$ cat src/rtl/change_txn_ctrl.sv
// Coin-change transaction controller: collects coins against a latched cost,
// then pays change greedily (5/3/1) from a registered inventory, one coin per handshake.
module change_txn_ctrl (
   input  logic       clock,
   input  logic       reset,
   input  logic       Start,
   input  logic [3:0] Cost,
   input  logic       CoinValid,
   input  logic [2:0] CoinValue,
   input  logic       Cancel,
   input  logic       Restock,
   input  logic [1:0] RestockP,
   input  logic [1:0] RestockT,
   input  logic [1:0] RestockC,
   input  logic       DispReady,
   output logic       DispValid,
   output logic [2:0] DispCoin,
   output logic [3:0] Paid,
   output logic [3:0] Remaining,
   output logic [1:0] Pentagons,
   output logic [1:0] Triangles,
   output logic [1:0] Circles,
   output logic       Busy,
   output logic       CoughUpMore,
   output logic       ExactAmount,
   output logic       NotEnoughChange,
   output logic       CoinReject,
   output logic       Done
);

   localparam int unsigned W_AMT  = 4;
   localparam int unsigned W_SUM  = W_AMT + 1;
   localparam int unsigned W_COIN = 3;
   localparam int unsigned W_INV  = 2;

   localparam logic [W_COIN-1:0] COIN_P   = W_COIN'(5);
   localparam logic [W_COIN-1:0] COIN_T   = W_COIN'(3);
   localparam logic [W_COIN-1:0] COIN_C   = W_COIN'(1);
   localparam logic [W_SUM-1:0]  MAX_PAID = W_SUM'(15);

   typedef enum logic [1:0] {
      S_IDLE     = 2'd0,
      S_COLLECT  = 2'd1,
      S_DISPENSE = 2'd2,
      S_DONE     = 2'd3
   } state_t;

   state_t             r_state;
   state_t             w_next;
   logic [W_AMT-1:0]   r_cost;
   logic [W_AMT-1:0]   r_paid;
   logic [W_AMT-1:0]   r_remaining;
   logic [W_INV-1:0]   r_pent;
   logic [W_INV-1:0]   r_tri;
   logic [W_INV-1:0]   r_circ;
   logic               r_exact;
   logic               r_nec;
   logic               r_coin_reject;

   logic [W_COIN-1:0]  w_sel;
   logic               w_disp_valid;
   logic               w_handshake;
   logic [W_SUM-1:0]   w_sum;
   logic               w_coin_legal;
   logic               w_coin_ok;
   logic               w_paid_done;
   logic               w_start_ok;

   // Greedy coin selection from registered Remaining and inventory
   always_comb begin
      w_sel = '0;
      if (r_state == S_DISPENSE) begin
         if (r_remaining >= W_AMT'(COIN_P) && r_pent != '0)
            w_sel = COIN_P;
         else if (r_remaining >= W_AMT'(COIN_T) && r_tri != '0)
            w_sel = COIN_T;
         else if (r_remaining >= W_AMT'(COIN_C) && r_circ != '0)
            w_sel = COIN_C;
      end
   end

   assign w_disp_valid = (w_sel != '0);
   assign w_handshake  = w_disp_valid && DispReady;
   assign w_sum        = {1'b0, r_paid} + W_SUM'(CoinValue);
   assign w_coin_legal = (CoinValue == COIN_C) || (CoinValue == COIN_T) || (CoinValue == COIN_P);
   assign w_coin_ok    = w_coin_legal && (w_sum <= MAX_PAID);
   assign w_paid_done  = (r_paid >= r_cost);
   assign w_start_ok   = Start && !Restock && (Cost != '0);

   // State register
   always_ff @(posedge clock) begin
      if (reset) r_state <= S_IDLE;
      else       r_state <= w_next;
   end

   // Next-state logic
   always_comb begin
      w_next = r_state;
      unique case (r_state)
         S_IDLE: begin
            if (w_start_ok) w_next = S_COLLECT;
         end
         S_COLLECT: begin
            if (Cancel)
               w_next = (r_paid == '0) ? S_DONE : S_DISPENSE;
            else if (w_paid_done)
               w_next = (r_paid == r_cost) ? S_DONE : S_DISPENSE;
         end
         S_DISPENSE: begin
            if (!w_disp_valid) w_next = S_DONE;
         end
         S_DONE: w_next = S_IDLE;
         default: w_next = S_IDLE;
      endcase
   end

   // Datapath: cost, paid, change owed, inventory and status flags
   always_ff @(posedge clock) begin
      if (reset) begin
         r_cost        <= '0;
         r_paid        <= '0;
         r_remaining   <= '0;
         r_pent        <= '0;
         r_tri         <= '0;
         r_circ        <= '0;
         r_exact       <= 1'b0;
         r_nec         <= 1'b0;
         r_coin_reject <= 1'b0;
      end else begin
         r_coin_reject <= 1'b0;
         unique case (r_state)
            S_IDLE: begin
               if (Restock) begin
                  r_pent <= RestockP;
                  r_tri  <= RestockT;
                  r_circ <= RestockC;
               end else if (w_start_ok) begin
                  r_cost      <= Cost;
                  r_paid      <= '0;
                  r_remaining <= '0;
                  r_exact     <= 1'b0;
                  r_nec       <= 1'b0;
               end
            end
            S_COLLECT: begin
               if (Cancel) begin
                  r_remaining   <= r_paid;
                  r_coin_reject <= CoinValid;
               end else if (w_paid_done) begin
                  if (r_paid == r_cost) r_exact     <= 1'b1;
                  else                  r_remaining <= r_paid - r_cost;
                  r_coin_reject <= CoinValid;
               end else if (CoinValid) begin
                  if (w_coin_ok) r_paid        <= w_sum[W_AMT-1:0];
                  else           r_coin_reject <= 1'b1;
               end
            end
            S_DISPENSE: begin
               r_coin_reject <= CoinValid;
               if (w_handshake) begin
                  r_remaining <= r_remaining - W_AMT'(w_sel);
                  if (w_sel == COIN_P)      r_pent <= r_pent - W_INV'(1);
                  else if (w_sel == COIN_T) r_tri  <= r_tri - W_INV'(1);
                  else                      r_circ <= r_circ - W_INV'(1);
               end else if (!w_disp_valid) begin
                  r_nec <= (r_remaining != '0);
               end
            end
            S_DONE: ;
            default: ;
         endcase
      end
   end

   // Output decode from registered state
   always_comb begin
      DispValid   = 1'b0;
      DispCoin    = '0;
      Busy        = 1'b0;
      CoughUpMore = 1'b0;
      Done        = 1'b0;
      if (r_state != S_IDLE) Busy = 1'b1;
      if (r_state == S_COLLECT && !w_paid_done) CoughUpMore = 1'b1;
      if (r_state == S_DONE) Done = 1'b1;
      if (w_disp_valid) begin
         DispValid = 1'b1;
         DispCoin  = w_sel;
      end
   end

   assign Paid            = r_paid;
   assign Remaining       = r_remaining;
   assign Pentagons       = r_pent;
   assign Triangles       = r_tri;
   assign Circles         = r_circ;
   assign ExactAmount     = r_exact;
   assign NotEnoughChange = r_nec;
   assign CoinReject      = r_coin_reject;

endmodule
$ cat config.mk
export PLATFORM = asap7
export DESIGN_NAME = change_txn_ctrl
export DESIGN_NICKNAME = d
export VERILOG_FILES = /design/src/rtl/change_txn_ctrl.sv
export SDC_FILE = /design/constraint.sdc
export NUM_CORES = 1
export LEC_CHECK = 0
export ABC_AREA = 1
export BUFFER_PORTS_ARGS = -buffer_cell BUFx2_ASAP7_75t_R
export CAP_MARGIN = 20
export CORE_ASPECT_RATIO = 1.4
export CORE_MARGIN = 1
export CORE_UTILIZATION = 47
export CORNER = TC
export CTS_CLUSTER_SIZE = 30
export DETAILED_ROUTE_END_ITERATION = 8
export PLACE_DENSITY = 0.74
export SLEW_MARGIN = 5
export SYNTH_ARGS = -nofsm -noshare
export SYNTH_HDL_FRONTEND = slang
export SYNTH_SLANG_ARGS = --single-unit
export TNS_END_PERCENT = 20
$ cat constraint.sdc
# times in ps, capacitances in fF
create_clock -name clock -period 460 [get_ports clock]
set_input_delay 92 -clock clock [delete_from_list [all_inputs] [get_ports clock]]
set_output_delay 92 -clock clock [all_outputs]
set_load 2 [all_outputs]
==> results of run 1 <==
==> flip-flops by register name (all words and copies together), names as in the netlist <==
| register | count |
|---|---|
| ExactAmount | 1 |
| r_state | 2 |
| Remaining | 4 |
| Circles | 2 |
| r_cost | 4 |
| Pentagons | 2 |
| CoinReject | 1 |
| Triangles | 2 |
| Paid | 4 |
| NotEnoughChange | 1 |
==> metal layers <==
layer	global-route usage	up-vias	wire length [um]	share of wire
M7	0	-	0	0
M6	0	0	0	0
M5	0.0194	0	21	0.036
M4	0.0136	27	33	0.057
M3	0.181	107	325	0.56
M2	0.150	1223	198	0.34
M1	-	913	-	-
==> layout by cell type, fill, tap and decap left out <==
cell type and n:
NOR2x2 3, DFFHQNx1 23, BUFx3 3, INVx1 38
NOR3x2 1, FAx1 5, AND3x1 9, NAND2x1 23
AND2x2 7, NOR3x1 1, OAI22x1 1, NOR2x1 33
OAI21x1 23, BUFx2 47, NAND3x1 6, XOR2x2 6
AO21x1 20, XNOR2x2 4, AND5x1 1, OA21x2 4
OR3x1 8, OA211x2 7, AO221x1 2, INVx4 1
INVx2 4, NAND2x2 2, AOI22x1 3, AOI21x1 15
==> worst max path at each step <==
stage | endpoint | slack (ps) | depth (start not counted)
6_report | CoughUpMore | 55 | 7
3_5_place_dp | Paid[2]$_SDFFE_PP0P_ | 93 | 10
2_1_floorplan | Remaining[1]$_SDFFE_PP0P_ | 110 | 10
3_3_place_gp | Paid[1]$_SDFFE_PP0P_ | 97 | 10
4_1_cts | CoughUpMore | 54 | 7
5_1_grt | CoughUpMore | 40 | 7
==> per-stage QoR <==
step,util,std cells
after floorplan,-,258
after global placement,0.561,364
after detailed placement,0.561,364
after CTS,0.566,368
after global routing,0.566,368
final,0.566,368
==> power breakdown <==
group	internal, uW	switching [uW]
clock network	8.91	18.1
registers	67.4	7.81
logic	36.1	52.7
==> cells by family after synthesis <==
kind of cell	after synthesis	share of synthesized area
buffers and inverters	51	0.0926
AO/OA/AOI/OAI	75	0.280
XOR/XNOR	10	0.0542
AND/OR/NAND/NOR	94	0.313
adder cells (fa/ha/maj)	5	0.0345
flip-flops	23	0.226
==> worst max-delay path, cell delays in order (launching register included) <==
cell      delay [ps]
DFFHQNx1          75
INVx1             34
NOR2x1            21
FAx1              37
INVx1             19
OAI21x1           34
NOR2x1            17
BUFx2             24
==> area by class of cell <==
type	instances	area (um2)	share of cell area
inverter	43	1.98	0.0574
multi-input combinational	184	20.2	0.584
sequential	23	6.71	0.194
clock buffer	4	0.292	0.00845
tap	68	1.98	0.0574
timing repair buffer	46	3.40	0.0984
==> qor.yml, run 1 <==
drcViolationCount: 0
fmax_mhz: 2470
slew_viol_final: 0
vias: 2270
worstReg2RegEnd: "Paid[2]$_SDFFE_PP0P_"
final_nets: 326
fin_crit_ps: 405
worstSetupEndpointType: "output pin"
syn_inst: 258
ctsRootBufferMaster: "BUFx2"
dieArea_um2: 99.2
finalHoldViolCount: 0
seq_area_frac_synth: 0.226
final-setup-viol-count: 0
leakage_uw: 0.0284
grt.total_usage: 0.0763
place.gp.congestion: 0.527
cts_made_buffers: 3
grt_pass1_wl_um: 980
syn-num-nets: 283
critPathLaunch: "Paid[0]$_SDFFE_PP0P_"
cts_num_sinks: 23
peakVddDrop_v: 0.00123
crit_type: "flop to output pin"
gr-total-overflow: 0
clkTransAtPathRegs_ps: 40
synth_largest_area_cell: "DFFHQNx1"
synth_cell_type_count: 31
ctsLongestPathBuffers: 2
rows: 34
insertion_delay_ps: 49
io_buffers: 43
drtIter0Drc: 22
routedWlPerCell_um: 1.57
worstMarginPinSlew_ps: 160
netlist_area_um2: 29.6
hp-start: "CoinValid"
drive_gt1_frac: 0.297
yosysWarningCount: 1
fin_skew_ps: 4.68
nFillCells: 368
first_pass_iters: 2
fin_ws_ps: 54.9
hold_end: "CoinReject$_SDFF_PP0_"
dpl.hpwl_um: 489
avgSynthCellArea_um2: 0.115
tritoncts: "done"
synth_top_area_frac: 0.226
power_density_nw_per_um2: 5530
die_h_um: 11.4
ys_seq_elements: 23
synthTopCellsByCount: "INVx1 (38), NOR2x1 (33), DFFHQNx1 (23), NAND2x1 (23), OAI21x1 (23)"
hold_slack_ps: 56.3
io_pins: 44
fp.dieW_um: 8.71
finalPower_uw: 191
worst-path-max-fanout: 5
finalInstanceArea_um2: 34.5
reg2reg_depth: 10
async_flop_share: 0
synth_ff_type: "DFFHQNx1"
ctsHoldBuffers: 0
antenna_left: 0
hold_path_depth: 2
period_share: 0.881
syn2layout_area_growth_pct: 16.6
yosysMostFrequentCell: "INVx1"
grt_pass1_vias: 2245
arrival_ps: 313
worstHoldPathType: "input pin to flop"
worstReg2RegStart: "Paid[0]$_SDFFE_PP0P_"
drt_wl_total_um: 579
crit_path_start_kind: "flop"
grt_max_degree: 17
rsz0062_at_grt: "no"
start_util: 0.486
cts_resized: 0
fin_tns_setup_ps: 0
relSlewSlack: 0.500
ctsHtreeMaxLevel: 1
antennaDiodeCount: 0
vias_per_cell: 6.17
status: "complete, no violations"
placedInstanceArea_um2: 34.2
r2r_slack_ps: 98
crit_required_ps: 368
place_ws_ps: 93.5
drv_cap: 0
cts_setup_buffers: 0
coreArea_um2: 61.0
synth_area_leaders: "DFFHQNx1 (23%), NOR2x1 (9.7%), OAI21x1 (9.1%)"
No activity file was read; power rests on OpenSTA's default activity.
==> run 2: changes to the inputs <==
--- a/config.mk
+++ b/config.mk
@@ -15,6 +15,7 @@
 export CTS_CLUSTER_SIZE = 30
 export DETAILED_ROUTE_END_ITERATION = 8
 export PLACE_DENSITY = 0.74
+export REMOVE_ABC_BUFFERS = 1
 export SLEW_MARGIN = 5
 export SYNTH_ARGS = -nofsm -noshare
 export SYNTH_HDL_FRONTEND = slang
==> run 2 against run 1 <==
Global-route usage barely moved; critical endpoint unchanged; clock power rose by 29%; sequential power barely moved; count of clock-buffer cells in the layout did not move; critical path type unchanged; sequential share of layout area barely moved; highest routed layer unchanged; power rose by 4.2%; largest power group unchanged; maximum frequency rose by 0.24%; largest cell class unchanged.
==> qor.yml, run 2 (same netlist as run 1, synthesis figures left out) <==
status: "complete, no violations"
worstHoldPathType: "input pin to flop"
worstSetupEndpointType: "output pin"
final-setup-viol-count: 0
crit_required_ps: 368
relSlewSlack: 0.505
crit_buf_inv: 3
antennaDiodeCount: 0
drv_cap: 0
antenna_left: 0
io_pins: 44
crit_type: "flop to output pin"
grt_pass1_wl_um: 979
power_frac_seq: 0.378
cts_resized: 0
clkTransAtPathRegs_ps: 41
ctsHtreeMaxLevel: 1
layout_commonest_cell: "BUFx2"
grt.total_usage: 0.0766
place_ws_ps: 84.2
place.gp.congestion: 0.561
peakVddDrop_v: 0.00149
cts_made_buffers: 3
insertion_delay_ps: 50
drive_gt1_frac: 0.294
route.m4.wl_um: 39
dieArea_um2: 99.2
crit_path_start_kind: "flop"
power_density_nw_per_um2: 5760
reg2reg_depth: 10
start_util: 0.486
cts_setup_buffers: 0
die_h_um: 11.4
layout_common_cells: "BUFx2 (46), INVx1 (38), NOR2x1 (33)"
drcViolationCount: 0
gr-total-overflow: 0
nFillCells: 351
grt_pass1_vias: 2317
arrival_ps: 312
rsz0062_at_grt: "no"
slew_viol_final: 0
tritoncts: "done"
crit_family: "buffers and inverters"
seq_area_um2: 6.71
fin_tns_setup_ps: 0
worstPathCellList: "INVx1 > NOR2x1 > FAx1 > INVx1 > OAI21x1 > NOR2x1 > BUFx2"
coreArea_um2: 61.0
vias: 2261
wl_m2_um: 187
crit_path_max_incr_delay_ps: 75
cts_num_sinks: 23
p_int_uw: 119
multi_input_area_um2: 20.2
worst-path-max-fanout: 5
share_comb_of_total_power: 0.447
p_clk_frac: 0.175
rows: 34
path_depth: 7
crit_slowest_cell: "DFFHQNx1"
ctsLongestPathBuffers: 2
fin_ws_ps: 55.9
io_buffers: 43
finalHoldViolCount: 0
ctsHoldBuffers: 0
worstMarginPinSlew_ps: 158
hold_path_depth: 2
ctsRootBufferMaster: "BUFx2"
first_pass_iters: 4
fp.dieW_um: 8.71
vias_per_cell: 6.16
syn2layout_area_growth_pct: 16.7
fin_skew_ps: 4.73
fin_crit_ps: 404
drt_wl_total_um: 589
period_share: 0.879
wl_m3_um: 337
final_nets: 325
dpl.hpwl_um: 510
switching_share: 0.401
grt_max_degree: 17
drtIter0Drc: 26
leakage_uw: 0.0285
routedWlPerCell_um: 1.60
switchingPower_uw: 79.7
final_util: 0.567
fmax_mhz: 2470
-- run 2: cell count changes in the layout (fill, tap and decap cells not counted) --
| cell | before | now |
|---|---|---|
| BUFx10 | 0 | 1 |
| BUFx2 | 47 | 46 |
| BUFx3 | 3 | 2 |
-- run 2: area by class of cell --
class | count | share of cell area
Tap cell | 68 | 0.0574
Timing Repair Buffer | 45 | 0.0957
Sequential cell | 23 | 0.194
Clock buffer | 4 | 0.0122
Inverter | 43 | 0.0574
Multi-Input combinational cell | 184 | 0.583
-- run 2: layer usage --
layer	GRT usage	part of all wire
M3	0.192	0.57
M2	0.132	0.32
M6	0	0
M4	0.0186	0.066
M7	0	0
M5	0.0221	0.042
-- run 2: worst reg2reg max path, delay by kind of cell, from the launching register on --
kind | cells | stage delay (ps)
and+or+nand+nor | 5 | 140
AOI/OAI and AO/OA | 4 | 91
DFF | 1 | 84
adders and majority gates | 1 | 53
-- run 2: path summary, 6_finish.rpt --
check | from | end | slack [ps]
max | Paid[0]$_SDFFE_PP0P_ | CoughUpMore | 56
min | CoinValid | CoinReject$_SDFF_PP0_ | 57
max reg2reg | Remaining[1]$_SDFFE_PP0P_ | Remaining[1]$_SDFFE_PP0P_ | 82
min reg2reg | Circles[1]$_SDFFE_PP0P_ | Circles[1]$_SDFFE_PP0P_ | 57
-- run 2: metrics by stage --
step | instance area [um2] | cells | hold slack, ps | power (uW)
floorplan | 28.9 | 250 | 56.7 | 150
global placement | 34.1 | 363 | 57.8 | 167
detailed placement | 34.1 | 363 | 59.2 | 167
CTS | 34.6 | 367 | 57.1 | 200
global route | 34.6 | 367 | 55.8 | 206
finish | 34.6 | 367 | 57.0 | 199
-- run 2: power groups by stage --
stage	sequential, uW	combinational, uW	clock, uW
after floorplan	78.0	71.7	0
after global placement	77.9	88.8	0
after detailed placement	78.0	89.3	0
after CTS	75.3	89.6	35.1
after global routing	75.7	93.5	37.1
final	75.2	89.0	34.9
==> run 3: changes to the inputs <==
--- a/config.mk
+++ b/config.mk
@@ -8,13 +8,15 @@
 export ABC_AREA = 1
 export BUFFER_PORTS_ARGS = -buffer_cell BUFx2_ASAP7_75t_R
 export CAP_MARGIN = 20
+export CELL_PAD_IN_SITES_DETAIL_PLACEMENT = 0
+export CELL_PAD_IN_SITES_GLOBAL_PLACEMENT = 2
 export CORE_ASPECT_RATIO = 1.4
 export CORE_MARGIN = 1
-export CORE_UTILIZATION = 47
+export CORE_UTILIZATION = 35
 export CORNER = TC
 export CTS_CLUSTER_SIZE = 30
 export DETAILED_ROUTE_END_ITERATION = 8
-export PLACE_DENSITY = 0.74
+export PLACE_DENSITY = 0.85
 export REMOVE_ABC_BUFFERS = 1
 export SLEW_MARGIN = 5
 export SYNTH_ARGS = -nofsm -noshare
==> constraint.sdc (replaced) <==
# times in ps, capacitances in fF
create_clock -name clock -period 460 [get_ports clock]
set_input_delay 23 -clock clock [delete_from_list [all_inputs] [get_ports clock]]
set_output_delay 23 -clock clock [all_outputs]
set_load 2 [all_outputs]
==> run 3 against run 2 <==
Core utilization decreased by 15 points; setup slack better by 30 ps; critical path type is now flop to flop; register-to-register slack better by 4 ps; non-clock buffer count up 2; via count is 1.6% lower; critical path depth grew 3.
==> qor.yml, run 3 (same netlist as run 1, synthesis figures left out) <==
status: "complete, no violations"
cts_setup_buffers: 0
worst-path-max-fanout: 6
finalPower_uw: 205
stdcell_count: 381
arrival_ps: 427
cts_num_sinks: 23
ctsLongestPathBuffers: 2
worstSetupEndpointType: "flop"
cts_made_buffers: 3
rsz0062_at_grt: "no"
dpl.cell_count: 375
syn2layout_area_growth_pct: 18.7
power_density_nw_per_um2: 5840
ctsHoldBuffers: 2
crit_required_ps: 514
fmax_mhz: 2670
clkTransAtPathRegs_ps: 27
grt_pass1_vias: 2286
grt.total_usage: 0.0638
finalHoldViolCount: 0
gr-total-overflow: 0
die_h_um: 12.9
period_share: 0.813
worstHoldPathType: "input pin to flop"
crit_type: "flop to flop"
drv_cap: 0
ctsRootBufferMaster: "BUFx4"
io_pins: 44
layout_common_cells: "BUFx2 (45), INVx1 (38), NOR2x1 (33)"
final_nets: 327
fin_crit_ps: 374
rows: 40
start_util: 0.355
cts_resized: 0
fin_skew_ps: 3.02
crit_path_max_incr_delay_ps: 83
antennaDiodeCount: 0
drtIter0Drc: 15
vias: 2225
leakage_uw: 0.0287
tritoncts: "done"
antenna_left: 0
dpl.hpwl_um: 524
first_pass_iters: 4
place.gp.congestion: 0.551
relSlewSlack: 0.495
routedWlPerCell_um: 1.65
worstMarginPinSlew_ps: 162
drive_gt1_frac: 0.299
fp.dieW_um: 9.77
grt_max_degree: 17
worstPathCellList: "NAND2x1 > OAI22x1 > INVx1 > OAI21x1 > NOR2x1 > FAx1 > AND3x1 > AO221x1 > OAI21x1 > NOR2x1"
grt_pass1_wl_um: 1040
io_buffers: 43
fin_tns_setup_ps: 0
crit_buf_inv: 1
crit_slowest_cell: "DFFHQNx1"
final-setup-viol-count: 0
crit_family: "compound AO/OA/AOI/OAI gates"
ctsHtreeMaxLevel: 1
vias_per_cell: 5.84
peakVddDrop_v: 0.00128
crit_path_start_kind: "flop"
insertion_delay_ps: 54
drt_wl_total_um: 627
slew_viol_final: 0
drcViolationCount: 0
layout_commonest_cell: "BUFx2"
dieArea_um2: 126
coreArea_um2: 83.4
-- run 3: final cells by class --
cell class	instances	area, um2
clock buffers	4	0.510
fillers	462	48.2
inverters	43	1.98
multi-input cells	184	20.2
flip-flops and latches	23	6.71
well taps	80	2.33
repair buffers	47	3.46
-- run 3: power breakdown --
part | switching, uW | total [uW] | internal (uW)
logic | 52.9 | 89.2 | 36.2
clock network | 19.9 | 40.9 | 21.0
registers | 7.78 | 75.4 | 67.6
total | 80.6 | 205 | 125
-- run 3: path summary, 6_finish.rpt --
| check | start | to | slack (ps) | cells after the start |
|---|---|---|---|---|
| worst min register to register | Circles[1]$_SDFFE_PP0P_ | Circles[1]$_SDFFE_PP0P_ | 59 | 1 |
| worst max-delay path | Remaining[1]$_SDFFE_PP0P_ | Remaining[1]$_SDFFE_PP0P_ | 86 | 10 |
| worst max register to register | Remaining[1]$_SDFFE_PP0P_ | Remaining[1]$_SDFFE_PP0P_ | 86 | 10 |
| worst min-delay path | CoinValid | CoinReject$_SDFF_PP0_ | 3 | 3 |
-- run 3: routing by layer --
layer / share of wire / wire length (um) / track usage
M4: 0.048 / 30 / 0.0159
M3: 0.56 / 353 / 0.152
M7: 0 / 0 / 0
M2: 0.36 / 224 / 0.123
M6: 0 / 0 / 0
M5: 0.029 / 18 / 0.0147
-- run 3: through the flow --
stage | setup WS [ps] | hold WS [ps] | cell area, um2 | utilization
CTS | 86.2 | 3.22 | 35.2 | 0.422
finish | 86.1 | 3.27 | 35.2 | 0.422
floorplan | 47.2 | 17.7 | 28.9 | -
global route | 73.0 | 2.67 | 35.2 | 0.422
global placement | 86.2 | 49.4 | 34.5 | 0.414
detailed placement | 85.7 | 49.4 | 34.5 | 0.414
-- run 3: tightest hold or removal path, delay by kind of cell --
kind / cells / cell delay (ps)
buffers and inverters: 2 / 34
and+or+nand+nor: 1 / 17
